**src/rtl/player_motion_ctrl.sv**
```systemverilog
// Tick-based player motion controller: jump/gravity physics, cliff fall, landing cooldown,
// run animation and packed sprite descriptor. Optional air jump with `define DOUBLE_JUMP_EN.
module player_motion_ctrl #(
    parameter int GROUND_Y       = 400,
    parameter int MIN_Y          = 32,
    parameter int FLOOR_Y        = 480,
    parameter int X_START        = 80,
    parameter int TICK_CYCLES    = 100000,
    parameter int JUMP_V0        = 8,
    parameter int GRAVITY        = 1,
    parameter int MAX_FALL_V     = 8,
    parameter int COOLDOWN_TICKS = 4,
    parameter int NUM_FRAMES     = 5,
    parameter int FRAME_TICKS    = 10,
    parameter int EDGE_HIST      = 8
) (
    input  logic        clk,
    input  logic        reset,
    input  logic        jump,
    input  logic        game_over,
    input  logic        on_ground,
    output logic [9:0]  pos_x,
    output logic [9:0]  pos_y,
    output logic [7:0]  vel,
    output logic [1:0]  state,
    output logic        fell,
    output logic [31:0] sprite_desc
);

    localparam int TW  = (TICK_CYCLES > 1) ? $clog2(TICK_CYCLES) : 1;
    localparam int PW  = (FRAME_TICKS > 1) ? $clog2(FRAME_TICKS) : 1;
    localparam int CDW = (COOLDOWN_TICKS > 0) ? $clog2(COOLDOWN_TICKS + 1) : 1;

    localparam logic signed [10:0] GROUND_Y_S = 11'(GROUND_Y);
    localparam logic signed [10:0] MIN_Y_S    = 11'(MIN_Y);
    localparam logic signed [10:0] FLOOR_Y_S  = 11'(FLOOR_Y);
    localparam logic signed [7:0]  JUMP_VEL   = 8'(-JUMP_V0);
    localparam logic signed [8:0]  GRAV_S     = 9'(GRAVITY);
    localparam logic signed [8:0]  MAXV_S     = 9'(MAX_FALL_V);

    typedef enum logic [1:0] {
        ST_GROUNDED = 2'd0,
        ST_AIRBORNE = 2'd1,
        ST_FELL     = 2'd2
    } state_t;

    logic [TW-1:0]        r_tick_cnt;
    logic [EDGE_HIST-1:0] r_hist;
    logic [9:0]           r_y;
    logic signed [7:0]    r_vel;
    state_t               r_state;
    logic                 r_fell;
    logic [2:0]           r_frame;
    logic [PW-1:0]        r_phase;
    logic [CDW-1:0]       r_cooldown;

    logic                 w_tick;
    logic                 w_run;
    logic                 w_jreq;
    logic                 w_ground_accept;
    logic                 w_air_accept;
    logic                 w_dj_used;
    logic signed [10:0]   w_y_s;
    logic signed [10:0]   w_vel_s;
    logic signed [10:0]   w_ny;
    logic                 w_hit_ceil;
    logic                 w_land;
    logic                 w_hit_floor;
    logic [2:0]           w_row;
    logic [2:0]           w_col;

    // Gravity step with downward speed cap.
    function automatic logic signed [7:0] sat_fall(input logic signed [7:0] v);
        logic signed [8:0] s;
        s = {v[7], v} + GRAV_S;
        return (s > MAXV_S) ? MAXV_S[7:0] : s[7:0];
    endfunction

    assign w_tick          = (r_tick_cnt == TW'(TICK_CYCLES - 1));
    assign w_run           = w_tick & ~game_over;
    assign w_jreq          = jump & (r_hist == '0);
    assign w_ground_accept = w_jreq & ~game_over & (r_state == ST_GROUNDED) & (r_cooldown == '0);

    assign w_y_s   = {1'b0, r_y};
    assign w_vel_s = {{3{r_vel[7]}}, r_vel};
    assign w_ny    = w_y_s + w_vel_s;

    assign w_hit_ceil  = (w_ny < MIN_Y_S);
    assign w_land      = ~w_hit_ceil & ~r_vel[7] & on_ground &
                         (w_y_s <= GROUND_Y_S) & (w_ny >= GROUND_Y_S);
    assign w_hit_floor = ~w_hit_ceil & ~w_land & (w_ny >= FLOOR_Y_S);

`ifdef DOUBLE_JUMP_EN
    logic r_dj_used;

    assign w_air_accept = w_jreq & ~game_over & (r_state == ST_AIRBORNE) & ~r_dj_used;
    assign w_dj_used    = r_dj_used;

    always_ff @(posedge clk) begin
        if (reset) begin
            r_dj_used <= 1'b0;
        end else if (w_air_accept) begin
            r_dj_used <= 1'b1;
        end else if (w_run && r_state == ST_AIRBORNE && w_land) begin
            r_dj_used <= 1'b0;
        end
    end
`else
    assign w_air_accept = 1'b0;
    assign w_dj_used    = 1'b0;
`endif

    always_ff @(posedge clk) begin
        if (reset) begin
            r_tick_cnt <= '0;
            r_hist     <= '0;
            r_y        <= 10'(GROUND_Y);
            r_vel      <= '0;
            r_state    <= ST_GROUNDED;
            r_fell     <= 1'b0;
            r_frame    <= '0;
            r_phase    <= '0;
            r_cooldown <= '0;
        end else begin
            r_hist     <= (r_hist << 1) | EDGE_HIST'(jump);
            r_tick_cnt <= w_tick ? '0 : r_tick_cnt + 1'b1;

            // Run animation only advances on the ground; phase is kept across jumps.
            if (w_run && r_state == ST_GROUNDED) begin
                if (r_phase == PW'(FRAME_TICKS - 1)) begin
                    r_phase <= '0;
                    r_frame <= (r_frame == 3'(NUM_FRAMES - 1)) ? 3'd0 : r_frame + 3'd1;
                end else begin
                    r_phase <= r_phase + 1'b1;
                end
            end

            if (!game_over) begin
                case (r_state)
                    ST_GROUNDED: begin
                        if (w_ground_accept) begin
                            r_vel   <= JUMP_VEL;
                            r_state <= ST_AIRBORNE;
                        end else if (w_tick) begin
                            if (!on_ground) begin
                                r_vel   <= '0;
                                r_state <= ST_AIRBORNE;
                            end
                            if (r_cooldown != '0) begin
                                r_cooldown <= r_cooldown - 1'b1;
                            end
                        end
                    end
                    ST_AIRBORNE: begin
                        if (w_air_accept) begin
                            r_vel <= JUMP_VEL;
                        end else if (w_tick) begin
                            if (w_hit_ceil) begin
                                r_y   <= 10'(MIN_Y);
                                r_vel <= '0;
                            end else if (w_land) begin
                                r_y        <= 10'(GROUND_Y);
                                r_vel      <= '0;
                                r_state    <= ST_GROUNDED;
                                r_cooldown <= CDW'(COOLDOWN_TICKS);
                            end else if (w_hit_floor) begin
                                r_y     <= 10'(FLOOR_Y);
                                r_vel   <= '0;
                                r_state <= ST_FELL;
                                r_fell  <= 1'b1;
                            end else begin
                                r_y   <= w_ny[9:0];
                                r_vel <= sat_fall(r_vel);
                            end
                        end
                    end
                    default: ;
                endcase
            end
        end
    end

    always_comb begin
        w_row = 3'd0;
        w_col = 3'd0;
        if (game_over) begin
            w_row = 3'd0;
            w_col = 3'd0;
        end else if (r_state == ST_FELL) begin
            w_row = 3'd2;
        end else if (r_state == ST_AIRBORNE) begin
            w_row = 3'd1;
            if (r_vel[7]) begin
                w_col = w_dj_used ? 3'd2 : 3'd0;
            end else begin
                w_col = 3'd1;
            end
        end else begin
            w_col = r_frame;
        end
    end

    assign pos_x       = 10'(X_START);
    assign pos_y       = r_y;
    assign vel         = r_vel;
    assign state       = r_state;
    assign fell        = r_fell;
    assign sprite_desc = {5'b10000, 1'b0, pos_x, pos_y, w_row, w_col};

endmodule

```
**config.mk**
```make
export PLATFORM = ihp-sg13g2
export DESIGN_NAME = player_motion_ctrl
export DESIGN_NICKNAME = d
export VERILOG_FILES = /design/src/rtl/player_motion_ctrl.sv
export SDC_FILE = /design/constraint.sdc
export NUM_CORES = 1
export LEC_CHECK = 0
export BUFFER_PORTS_ARGS = -buffer_cell sg13g2_buf_2
export CAP_MARGIN = 0
export CORE_ASPECT_RATIO = 1.4
export CORE_MARGIN = 20
export CORE_UTILIZATION = 45
export CTS_CLUSTER_DIAMETER = 200
export DETAILED_ROUTE_END_ITERATION = 7
export GPL_ROUTABILITY_DRIVEN = 0
export GPL_TIMING_DRIVEN = 0
export PLACE_DENSITY = 0.77
export SLEW_MARGIN = 20
export SYNTH_ARGS = -nofsm -noshare
export SYNTH_HDL_FRONTEND = slang
export SYNTH_SLANG_ARGS = --single-unit
```
**constraint.sdc**
```tcl
create_clock -name clk -period 2.2 [get_ports clk]
set_clock_uncertainty 0.15 [all_clocks]
set_input_delay 0.22 -clock clk [delete_from_list [all_inputs] [get_ports clk]]
set_output_delay 0.22 -clock clk [all_outputs]
set_load 0.005 [all_outputs]
```
* After elaboration in Yosys (flattened, before gate mapping)
Index checks and enable logic that the tools add are counted.
** Word-level totals
- Bits in latches :: 0
- Bits in read-only memories :: 0
- Memories :: 0
- Logic and storage cells :: 99
- Register bits :: 56
- Output and inout bits :: 63
- RAM bits :: 0
** Operators by class
- Shifts and indexed selects :: 0
- $lt $le $gt $ge :: 5
- Bitwise operators :: 16
- Reduce and logical (&&, ||, !) cells :: 13
- Multiply operators :: 0
- Multiplexer cells :: 36
- Add/sub/neg operators :: 6
- Divide/modulo/power cells :: 0
- Equal/unequal tests :: 14
** Operator list (count)
- $mux W8 :: 8
- $mux W10 :: 3
- $mux W3 :: 10
- $ge A11 B10 Y1 const B :: 2
- $mux W2 :: 9
- $add A17 B1 Y17 const B :: 1
- $eq A17 B17 Y1 const B :: 1
- $pmux W8 S2 :: 1
- $add A11 B8 Y11 :: 1
- $and A1 B1 Y1 :: 11
- $lt A11 B7 Y1 const B :: 1
- $le A10 B9 Y1 const B :: 1
- $ne A2 B2 Y1 const B :: 5
- $add A8 B2 Y9 const B :: 1
- $gt A9 B5 Y1 const B :: 1
- $ne A3 B3 Y1 const B :: 3
- $logic_not A8 Y1 :: 1
- $or A8 B1 Y8 :: 1
- $reduce_and A8 Y1 :: 1
- $reduce_and A7 Y1 :: 1
- $pmux W3 S2 :: 1
- $reduce_and A6 Y1 :: 1
- $reduce_and A5 Y1 :: 1
- $add A4 B1 Y4 const B :: 1
- 19 further kinds :: 23

* Depth between registers and ports, before layout
Gate-level depths: netlist of run 1.
- Depth in word-level cells :: 15
- Gate-level depth with buffers :: 14
- Mapped depth without buffers :: 10

* Worst setup path before layout of run 1
No wires, ideal clock.
- Path kind :: reg-to-reg
- Start point :: register r_vel[0], in the netlist vel[0]
- End point :: register r_vel[3], in the netlist vel[3]
- Cell stages (with the launch flop) :: 13
- Library setup time :: 138 ps
- Arrival time :: 1856 ps
- Setup slack :: 56 ps
- Buffers on the path :: 2
- Period minus slack after synthesis :: 2144 ps
- Cells stage by stage :: dfrbpq_1 -> buf_16 -> a22oi_1 -> a21oi_2 -> a221oi_1 -> buf_8 -> a21oi_1 -> nor2_2 -> mux2_1 -> and2_1 -> nor4_2 -> nand3_1 -> a221oi_1
** Between the ends
- Longest elaborated chain between the ends :: 15
- Elaborated cells on any way between the ends :: 20
** RTL lines
- start: declaration :: line 50 : logic signed [7:0] r_vel;
- start signal: assignment :: line 173 : r_vel <= sat_fall(r_vel);
- $add A11 B8 Y11 :: line 86 : assign w_ny = w_y_s + w_vel_s;
- $lt A11 B7 Y1 :: line 88 : assign w_hit_ceil = (w_ny < MIN_Y_S);
- $not A1 Y1 (no line)
- $and A1 B1 Y1 (3 in a row) :: line 89 : assign w_land = ~w_hit_ceil & ~r_vel[7] & on_ground &
- $and A1 B1 Y1 :: line 90 : (w_y_s <= GROUND_Y_S) & (w_ny >= GROUND_Y_S);
- $not A1 Y1 (no line)
- $and A1 B1 Y1 (2 in a row) :: line 91 : assign w_hit_floor = ~w_hit_ceil & ~w_land & (w_ny >= FLOOR_Y_S);
- $mux W8 :: line 166 : end else if (w_hit_floor) begin
- $mux W8 :: line 161 : end else if (w_land) begin
- $mux W8 (*) :: line 158 : if (w_hit_ceil) begin
- $mux W8 (*) :: line 157 : end else if (w_tick) begin
- $pmux W8 S2 (*) :: line 139 : case (r_state)
Mark *: on every way between the ends. The rest lies on a longest branch, timed or not. The select of a mux whose other input is x is not followed.
A chain may end at the register's enable or synchronous reset.

* Worst setup path in the final report of run 1
- Start point :: register r_vel[0], in the netlist vel[0]
- End point :: register r_vel[2], in the netlist vel[2]
Same word-level chain as after synthesis.

==> results.md, run 1 <==
- H-tree Lvls: 3
- Final slew viol count: 0
- Sequential share of power: 64.6%
- Main area contributors after synthesis: dfrbpq_1 (37%), nor2_1 (6.4%), buf_1 (5.2%)
- Grt Metal4 use: 0.165%
- FILL cells: 882
- CP max FO: 8
- Tightest hold margin: 0.0761 ns
- CTS Hold Bufs: 0
- Compound-Gate Fraction of Synth Area: 13.6%
- Die H: 190 um
- Initial antenna violation count: 0
- Post-synthesis xor/xnor area fraction: 6.26%
- Status: finished with violations
- Unrepaired setup endpoints after global routing: true
- Simple-Gate Fraction of Synth Area: 27.8%
- Most frequent cells in the layout: buf_1 (101), tiehi (60), nor2_1 (56), dfrbpq_1 (51), buf_2 (50)
- Iteration-0 DRC Markers: 296
- CP endpoint: vel[2]
- Slowest Stage Delay on Critical Path: 0.20 ns
- Cell Area, Synth: 7190 um2
- Setup crit start: vel[0]
- Port Buffers: 37
- Avg WL per Cell: 22.3 um
- Seq/Total Area, Yosys: 37.5%
- Switch share: 17.4%
- Finished Layout Cells: 711
- MaxCap Viol Count: 0
- Area Overhead vs Synth: 26.0%
- Main flop type after synthesis: dfrbpq_1
- Register area: 2700 um2
- Ys Warns: 1
- ANT cells: 0
- Busiest grt layer: Metal2
- Setup ws final: -0.0554 ns
- Share of the synthesized area in the top cell type: 37.5%
- Reg clk slew, reported paths: 0.03 ns
- CP Cell Sequence: buf_8 -> a22oi_1 -> a21oi_2 -> buf_1 -> a221oi_1 -> buf_2 -> buf_8 -> buf_16 -> a21oi_2 -> nor2_2 -> mux2_1 -> and2_2 -> buf_1 -> nor4_2 -> buf_2 -> nand4_1 -> nand3_1
- Slowest cell on the critical path: dfrbpq_2
- Routed Antenna Nets: 0
- Hold wc startpoint: jump
- Metal3 Track Usage GR: 9.99%
- WP buf/inv: 7
- Via count: 4087
- Final setup viols: 12
- Leakage power: 430 nW
- Power per cell area: 234 nW/um2
- Critical path startpoint category: register
- Synthesized area per cell: 13.9 um2
- Setup TNS: -0.383 ns
- Num tapcells: 0
- Root Driver: buf_8
- DIE WIDTH: 147 um
- CTS Buf Count: 9
- R2r endpoint: vel[2]
- Pre-CTS WS: -0.764 ns
- Die area: 27800 um2
- I/O pin count: 68
- Sw Pwr: 0.000369 W
- Footprint of the multi-input gates: 3720 um2
- Crit path kind: reg2reg
- Power share of the clock group: 25.4%
- Reg2reg setup slack: -0.06 ns
- Largest family of logic cells by synthesized area: simple AND/OR/NAND/NOR gates
- Placed cell count: 659
- Maximum buffer depth of the clock tree: 2
- Total gr overflow: 0
- Failing checks: setup timing
- Worst endpoint required time: 2.10 ns
- GRT Metal2 Usage: 21.5%
- NumNets Final: 717
- Clk Latency, worst-skew pair: 0.18 ns
- Most common cell after layout, fill and taps aside: buf_1
- Combinational power share: 10.0%
- Critical Path Stages: 17
- Tot GR Track Use: 7.56%
- Drt drc: 0
- Post-synthesis mux area share: 1.87%
- Initial DRT Pass Iterations: 7
- Synthesized instance count: 517
- Pin count of the biggest net entering global routing: 9
- Max-fanout violation count: 0
- Share of layout cells above drive strength 1: 18.4%
- Distinct cells, synth: 41
- Number of placement rows: 38
- R2r startpoint: vel[0]
- Crit path max-delay family: buffers and inverters
- Vias per cell: 5.75
- First-pass GRT wire length: 24.5 mm
- CTS tree: built
- FF-to-FF path depth: 17
- Yosys reg bits: 55
- Setup crit end kind: register
- Initial Util: 47.0%
- Post-layout min period: 2.26 ns
- Detailed placement HPWL: 12.0 mm
- Design internal power: 0.00175 W
- CTS sink cnt: 55
- Hold Crit Class: in2reg
- Relative slew slack: 88.6%
- VDD IR-drop max: 2.72 mV
- Final period utilization: 103%
- Number of global-route vias before repair: 3808
- Yosys top cell by area: dfrbpq_1
- Worst-Margin Slew: 0.285 ns
- FMAX: 443 MHz
- Routed WL: 15.8 mm
- Core ar.: 15300 um2
- Arr. time, crit path: 2.16 ns
- Final hold vios: 0
[sequential cells by signal, indices dropped and copies added (netlist names)]
register and count:
r_tick_cnt 17, pos_y 9, r_hist 8, vel 8
r_phase 4, r_cooldown 3, r_frame 3, state 2
fell 1
[what timing repair did]
item,in CTS,in global routing
resized for setup,26,30
pin swaps,16,31
setup buffers,31,17
setup endpoints to repair,26,29
[power by group through the flow]
stage	clock, W	sequential, W	combinational, W
floorplan	0	0.00138	0.000135
global placement	0	0.00138	0.000174
detailed placement	0	0.00138	0.000184
CTS	0.000554	0.00137	0.000197
global route	0.000590	0.00137	0.000233
finish	0.000540	0.00137	0.000212
[worst min path at each step]
stage                      to  depth (start not counted)  slack (ns)
global route        r_hist[0]                          3        0.07
CTS                 r_hist[0]                          3        0.07
global placement    r_hist[5]                          1        0.11
detailed placement  r_hist[1]                          1        0.12
floorplan           r_hist[3]                          1        0.11
finish              r_hist[0]                          3        0.08
[cell usage after synthesis, types with 3 or more instances]
master	number
nor2_1	63
dfrbpq_1	55
buf_1	52
nand2_1	48
a21oi_1	34
o21ai_1	32
inv_1	23
nor3_1	22
nand3_1	19
xnor2_1	17
and2_1	14
nor2b_1	14
xor2_1	14
nand4_1	12
nor4_1	11
buf_8	10
a221oi_1	9
nand2b_1	9
a21o_1	8
a22oi_1	8
buf_4	6
buf_2	4
mux2_2	4
a21oi_2	3
and3_1	3
mux2_1	3
or2_1	3
[cells by family after synthesis]
kind of cell	Yosys count
AND/OR/NAND/NOR	229
buffers and inverters	98
AO/OA/AOI/OAI	95
flip-flops	55
XOR/XNOR	31
multiplexers	7
other	2
[cell type report]
type | instances | area share, %
multi-input cells | 362 | 41.0
plain buffers | 70 | 8.07
clock buffers | 9 | 2.34
tie cells | 84 | 6.73
clock inverters | 1 | 0.0601
repair buffers | 105 | 10.4
inverters | 25 | 1.54
flip-flops and latches | 55 | 29.8
[stage by stage]
stage                     instance area [um2]  utilization, %  power [W]
final                                    9060            59.2    0.00212
after global routing                     9060            59.2    0.00219
after CTS                                8810            57.6    0.00212
after detailed placement                 8290            54.2    0.00157
after global placement                   8120            53.1    0.00156
after floorplan                          7790               -    0.00152
[metal layers]
metal,up-vias,wire length [um],part of all wire (%)
Metal5,-,18,0.11
Metal2,1793,9000,57
Metal1,2065,-,-
Metal4,4,1120,7.0
Metal3,225,5700,36
[worst register-to-register path: stages, from the launching register on]
cell,delay [ns]
dfrbpq_2,0.20
buf_8,0.08
a22oi_1,0.12
a21oi_2,0.06
buf_1,0.08
a221oi_1,0.14
buf_2,0.13
buf_8,0.09
buf_16,0.07
a21oi_2,0.05
nor2_2,0.12
mux2_1,0.20
and2_2,0.11
buf_1,0.08
nor4_2,0.14
buf_2,0.16
nand4_1,0.10
nand3_1,0.06
(Power assumes the default switching activity.)
==> run 2, diff against run 1 <==
CTS_BUF_LIST = sg13g2_buf_8   (was default)
SKIP_LAST_GASP = 1   (was default)
==> results.md, run 2 (synthesized netlist as in run 1, its figures left out) <==
- CTS tree: built
- Pin count of the biggest net entering global routing: 9 (unchanged)
- Final hold vios: 0 (unchanged)
- Die H: 190 um (unchanged)
- Power per cell area: 234 nW/um2 (+0.11%)
- CTS sink cnt: 55 (unchanged)
- MaxCap Viol Count: 0 (unchanged)
- Worst Hold End: r_hist[0]
- CTS Buf Count: 9 (unchanged)
- Worst-Margin Slew: 0.288 ns (+0.00210 ns)
- Most common cell after layout, fill and taps aside: buf_1
- Tot GR Track Use: 7.53% (-0.032 points)
- WL Metal3: 5.76 mm (+1.1%)
- Routed WL: 15.9 mm (+0.15%)
- Core ar.: 15300 um2 (unchanged)
- FILL cells: 885 (+0.34%)
- Hold Crit Class: in2reg
- Final core occ: 59.2% (about the same)
- Failing checks: setup timing
- Number of global-route vias before repair: 3788 (-0.53%)
- Status: finished with violations
- Tightest hold margin: 0.0755 ns (-0.000562 ns)
- Switch share: 17.5% (+0.14 points)
- Number of placement rows: 38 (unchanged)
- Clk Latency, worst-skew pair: 0.18 ns (about the same)
- Area Overhead vs Synth: 26.1% (about the same)
- Final period utilization: 103% (about the same)
- Cells on Worst Hold Path: 3 (unchanged)
- Reg clk slew, reported paths: 0.03 ns (about the same)
- Initial DRT Pass Iterations: 5 (-2)
- Die area: 27800 um2 (unchanged)
- Avg WL per Cell: 22.3 um (about the same)
- Vias per cell: 5.73 (-0.26%)
- Drt drc: 0 (unchanged)
- Num tapcells: 0 (unchanged)
- NumNets Final: 718 (+0.14%)
- Most frequent cells in the layout: buf_1 (103), tiehi (60), nor2_1 (56), dfrbpq_1 (51), buf_2 (49)
- First-pass GRT wire length: 24.4 mm (-0.38%)
- Setup TNS: -0.518 ns (-0.134 ns)
- Sw Pwr: 0.000372 W (+0.99%)
- Routed Antenna Nets: 0 (unchanged)
- Final slew viol count: 0 (unchanged)
- Iteration-0 DRC Markers: 265 (-10%)
- Metal2 Wirelength: 8.85 mm (-1.7%)
- FF-to-FF path depth: 17 (unchanged)
- Setup crit end kind: register
- H-tree Lvls: 3 (unchanged)
- Power share of the clock group: 25.6% (+0.2 points)
- Final setup viols: 16 (+4)
- Crit path kind: reg2reg
- DIE WIDTH: 147 um (unchanged)
- Setup ws final: -0.0550 ns (+0.000400 ns)
- Maximum buffer depth of the clock tree: 2 (unchanged)
- VDD IR-drop max: 2.72 mV (about the same)
- Leakage power: 429 nW (-0.18%)
- Post-layout min period: 2.26 ns (-0.000400 ns)
- Via count: 4082 (-0.12%)
- FMAX: 443 MHz (about the same)
- Register area: 2700 um2 (unchanged)
- Unrepaired setup endpoints after global routing: true
- Metal4 WL: 1.24 mm (+11%)
- R2r endpoint: vel[0]
- Port Buffers: 37 (unchanged)
- CTS Hold Bufs: 0 (unchanged)
- Reg2reg setup slack: -0.06 ns (about the same)
- Design internal power: 0.00175 W (about the same)
- Footprint of the multi-input gates: 3720 um2 (unchanged)
- Total gr overflow: 0 (unchanged)
- R2r startpoint: vel[0]
- Max-fanout violation count: 0 (unchanged)
- Combinational power share: 10.0% (about the same)
- Most flop-heavy register: r_tick_cnt
- ANT cells: 0 (unchanged)
- Relative slew slack: 88.5% (about the same)
- Worst endpoint required time: 2.09 ns (about the same)
- Share of layout cells above drive strength 1: 18.3% (-0.17 points)
- Detailed placement HPWL: 12.0 mm (unchanged)
- Root Driver: buf_8
- I/O pin count: 68 (unchanged)
- Largest register FFs: 17 (unchanged)
- Hold wc startpoint: jump
- Arr. time, crit path: 2.15 ns (about the same)
- Initial Util: 47.0% (unchanged)
- CP max FO: 8 (unchanged)
- Sequential share of power: 64.4% (-0.2 points)
- Critical path startpoint category: register
- Initial antenna violation count: 0 (unchanged)
-- run 2: final cells by class --
| class | instances | share of cell area, % |
|---|---|---|
| sequential | 55 | 29.8 |
| multi-input combinational | 362 | 41.0 |
| clock buffer | 9 | 2.34 |
| clock inverter | 1 | 0.0600 |
| buffer | 70 | 8.06 |
| inverter | 25 | 1.54 |
| timing repair buffer | 106 | 10.5 |
| tie | 84 | 6.72 |
-- run 2: what timing repair did --
action / 4_1_cts / 5_1_grt
pin swaps: 16 / 31
setup buffers: 31 / 17
gates resized for setup: 24 / 32
endpoints found under the setup margin: 26 / 29
hold endpoints to repair: 0 / 0
-- run 2: power groups by stage --
stage	clock network (W)	registers [W]	logic (W)
after CTS	0.000554	0.00137	0.000197
final	0.000544	0.00137	0.000212
after global placement	0	0.00138	0.000174
after detailed placement	0	0.00138	0.000184
after floorplan	0	0.00138	0.000135
after global routing	0.000589	0.00137	0.000233
-- run 2: metal layers --
layer   vias up  GRT usage (%)  share of wire, %
Metal5        -              0             0.025
Metal4        2          0.115               7.8
Metal3      212           9.97                36
Metal2     1802           21.5                56
Metal1     2066              -                 -
-- run 2: worst max-delay path by stage --
stage | slack, ns | to | cells after the start | start
after floorplan | 0.06 | vel[3] | 12 | vel[0]
after global placement | -0.31 | vel[3] | 12 | vel[4]
after detailed placement | -0.76 | vel[3] | 14 | vel[0]
after CTS | -0.13 | r_frame[2] | 11 | r_tick_cnt[0]
after global routing | -0.19 | vel[0] | 17 | vel[0]
final | -0.06 | vel[0] | 17 | vel[0]
-- run 2: critical path: stages (launching register included) --
cell	delay, ns
dfrbpq_2	0.21
buf_8	0.08
a22oi_1	0.09
a21oi_2	0.09
buf_1	0.09
a221oi_1	0.07
buf_2	0.12
buf_8	0.09
buf_16	0.07
a21oi_2	0.10
nor2_2	0.09
buf_2	0.10
o21ai_1	0.18
o21ai_1	0.11
o21ai_1	0.06
buf_4	0.14
nand4_1	0.14
a21oi_1	0.13
-- run 2: stage by stage --
stage                     setup WS [ns]  cells  total power, W  cell area (um2)
after floorplan                  0.0560    599         0.00152             7790
after global placement           -0.315    636         0.00156             8120
after CTS                        -0.132    698         0.00212             8810
final                           -0.0550    712         0.00213             9070
after detailed placement         -0.764    659         0.00157             8290
after global routing             -0.193    712         0.00219             9070
==> run 3, diff against run 2 <==
ABC_AREA = 1   (was default)
PLACE_DENSITY = 0.71   (was 0.77)
clock period = 2.1 ns   (was 2.2 ns; I/O delays follow)
==> results.md, run 3 <==
- Status: finished clean
- Vias per cell: 5.00 (-13%)
- Clk Latency, worst-skew pair: 0.18 ns (about the same)
- Final setup viols: 0 (-16)
- Unrepaired setup endpoints after global routing: true
- Core ar.: 12900 um2 (-16%)
- Via count: 3070 (-25%)
- FMAX: 485 MHz (+9.3%)
- Reg2reg setup slack: 0.04 ns (+0.09 ns)
- Detailed placement HPWL: 9.21 mm (-23%)
- Area Overhead vs Synth: 25.1%
- DIE WIDTH: 138 um (-6.2%)
- Setup ws final: 0.0369 ns (+0.0919 ns)
- Setup crit end kind: register
- Reg clk slew, reported paths: 0.03 ns (about the same)
- CTS tree: built
- Iteration-0 DRC Markers: 131 (-51%)
- Yosys top cell by area: dfrbpq_1
- Port Buffers: 37 (unchanged)
- Relative slew slack: 88.4% (-0.16 points)
- Number of global-route vias before repair: 3061 (-19%)
- Slowest cell on the critical path: nor4_1
- Distinct cells, synth: 26 (-37%)
- Yosys reg bits: 55 (unchanged)
- Die H: 177 um (-6.7%)
- Cell Area, Placed: 7000 um2 (-16%)
- Most frequent cells in the layout: buf_1 (69), tiehi (60), nor2_1 (51), dfrbpq_1 (49), inv_1 (48)
- H-tree Lvls: 3 (unchanged)
- Slowest Stage Delay on Critical Path: 0.20 ns (about the same)
- Most common cell after layout, fill and taps aside: buf_1
- Hold Crit Class: in2reg
- Final Cell Area: 7540 um2 (-17%)
- Die area: 24400 um2 (-12%)
- CTS Buf Count: 9 (unchanged)
- Synthesized instance count: 455 (-12%)
- Placed cell count: 580 (-12%)
- Post-layout min period: 2.06 ns (-0.192 ns)
- I/O pin count: 68 (unchanged)
- Routed Antenna Nets: 0 (unchanged)
- Final core occ: 58.5% (-0.75 points)
- Critical path startpoint category: register
- NumNets Final: 620 (-14%)
- CTS Hold Bufs: 0 (unchanged)
- FILL cells: 767 (-13%)
- Worst endpoint required time: 1.99 ns (-0.10 ns)
- Ys Warns: 1 (unchanged)
- MaxCap Viol Count: 0 (unchanged)
- Cell Area, Synth: 6030 um2 (-16%)
- Root Driver: buf_8
- Share of the synthesized area in the top cell type: 44.7% (+7.3 points)
- Tot GR Track Use: 6.70% (-0.83 points)
- Max-fanout violation count: 0 (unchanged)
- Drt drc: 0 (unchanged)
- Post-synth top cells: dfrbpq_1 (55), nand2_1 (55), nor2_1 (53), inv_1 (49), buf_1 (42)
- First-pass GRT wire length: 18.4 mm (-24%)
- Most flop-heavy register: r_tick_cnt
- Num tapcells: 0 (unchanged)
- Initial DRT Pass Iterations: 4 (-1)
- CP max FO: 8 (unchanged)
- Synthesized area per cell: 13.2 um2 (-4.8%)
- Power per cell area: 295 nW/um2 (+26%)
- Initial antenna violation count: 0 (unchanged)
- Number of placement rows: 35 (-7.9%)
- Leakage power: 355 nW (-17%)
- Final period utilization: 98.2% (-4.3 points)
- WP buf/inv: 3 (-4)
- VDD IR-drop max: 3.72 mV (+37%)
- Worst-Margin Slew: 0.292 ns (+0.00409 ns)
- CP Cell Sequence: nor4_1 -> nand4_1 -> nor4_2 -> nand2_2 -> a21oi_1 -> nand2_2 -> inv_1 -> buf_1 -> buf_1 -> nand4_1 -> nand2_1 -> a21oi_1
- Total gr overflow: 0 (unchanged)
- Maximum buffer depth of the clock tree: 2 (unchanged)
- Main area contributors after synthesis: dfrbpq_1 (45%), nand2_1 (6.6%), nor2_1 (6.4%)
- Main flop type after synthesis: dfrbpq_1
- Crit path max-delay family: simple AND/OR/NAND/NOR gates
- Pin count of the biggest net entering global routing: 9 (unchanged)
- Final hold vios: 0 (unchanged)
- Crit path kind: reg2reg
- Seq/Total Area, Yosys: 44.7% (+7.3 points)
- Finished Layout Cells: 614 (-14%)
- Final slew viol count: 0 (unchanged)
- Pre-CTS WS: -0.160 ns (+0.605 ns)
- Share of layout cells above drive strength 1: 18.9% (+0.63 points)
- Routed WL: 11.9 mm (-25%)
- Initial Util: 46.7% (-0.25 points)
- Arr. time, crit path: 1.96 ns (-0.19 ns)
- CTS sink cnt: 55 (unchanged)
- Largest register FFs: 17 (unchanged)
- ANT cells: 0 (unchanged)
- Avg WL per Cell: 19.4 um (-13%)
==> run 3: cell types whose count changed after synthesis, sizes merged, moves of 10 or more <==
cell,change
buf,-29
inv,+36
and2,-11
nand2,+24
nor3,+12
o21ai,-10
==> run 3: metal layers <==
metal,vias to the layer above,track usage [%],wire (um)
Metal1,1698,-,-
Metal2,1309,18.2,6630
Metal3,59,9.73,4800
Metal4,4,0,401
Metal5,-,0,69
==> run 3: worst paths after layout <==
| kind | depth (start not counted) | to | from |
|---|---|---|---|
| hold reg to reg | 2 | r_hist[3] | r_hist[2] |
| setup / recovery | 12 | state[0] | r_tick_cnt[6] |
| setup reg to reg | 12 | state[0] | r_tick_cnt[6] |
| hold / removal | 2 | r_hist[0] | jump |
==> run 3: cells by family (layout without fill, tap and decap cells) <==
kind of cell	after synthesis	in the layout	synth area share [%]
AO/OA/AOI/OAI	57	57	8.67
XOR/XNOR	17	17	4.10
buffers and inverters	105	182	11.3
flip-flops	55	55	44.7
other	2	84	0.241
AND/OR/NAND/NOR	219	219	31.0
==> run 3: worst register-to-register path, stage delays in order, from the launching register on <==
cell	delay, ns
dfrbpq_1	0.19
nor4_1	0.20
nand4_1	0.20
nor4_2	0.18
nand2_2	0.13
a21oi_1	0.13
nand2_2	0.13
inv_1	0.10
buf_1	0.11
buf_1	0.17
nand4_1	0.14
nand2_1	0.05
a21oi_1	0.07
==> run 3: repair_timing <==
item / in CTS / in global routing
setup endpoints to repair: 18 / 23
gates resized for setup: 4 / 27
cloned: 0 / 0
setup buffers: 7 / 17
pin swaps: 6 / 14
==> run 3: cell type report <==
| class | instances | area [um2] | area share (%) |
|---|---|---|---|
| Tie cell | 84 | 610 | 8.09 |
| Inverter | 61 | 361 | 4.79 |
| Buffer | 44 | 328 | 4.36 |
| Multi-Input combinational cell | 293 | 2740 | 36.4 |
| Clock buffer | 9 | 212 | 2.82 |
| Clock inverter | 1 | 5.44 | 0.0722 |
| Sequential cell | 55 | 2710 | 35.9 |
| Timing Repair Buffer | 67 | 573 | 7.61 |
==> run 3: metrics by stage <==
| step | hold WS (ns) | setup TNS, ns | total power, W |
|---|---|---|---|
| finish | 0.0442 | 0 | 0.00223 |
| detailed placement | 0.114 | -1.11 | 0.00165 |
| global route | 0.0308 | -0.830 | 0.00231 |
| CTS | 0.0335 | 0 | 0.00222 |
| floorplan | 0.0985 | 0 | 0.00160 |
| global placement | 0.109 | -0.146 | 0.00164 |
==> run 3: report_power, final <==
group | total [W] | switching, W | internal, W
registers | 0.00146 | 0.0000177 | 0.00144
logic | 0.000209 | 0.000130 | 0.0000786
clock network | 0.000564 | 0.000247 | 0.000317
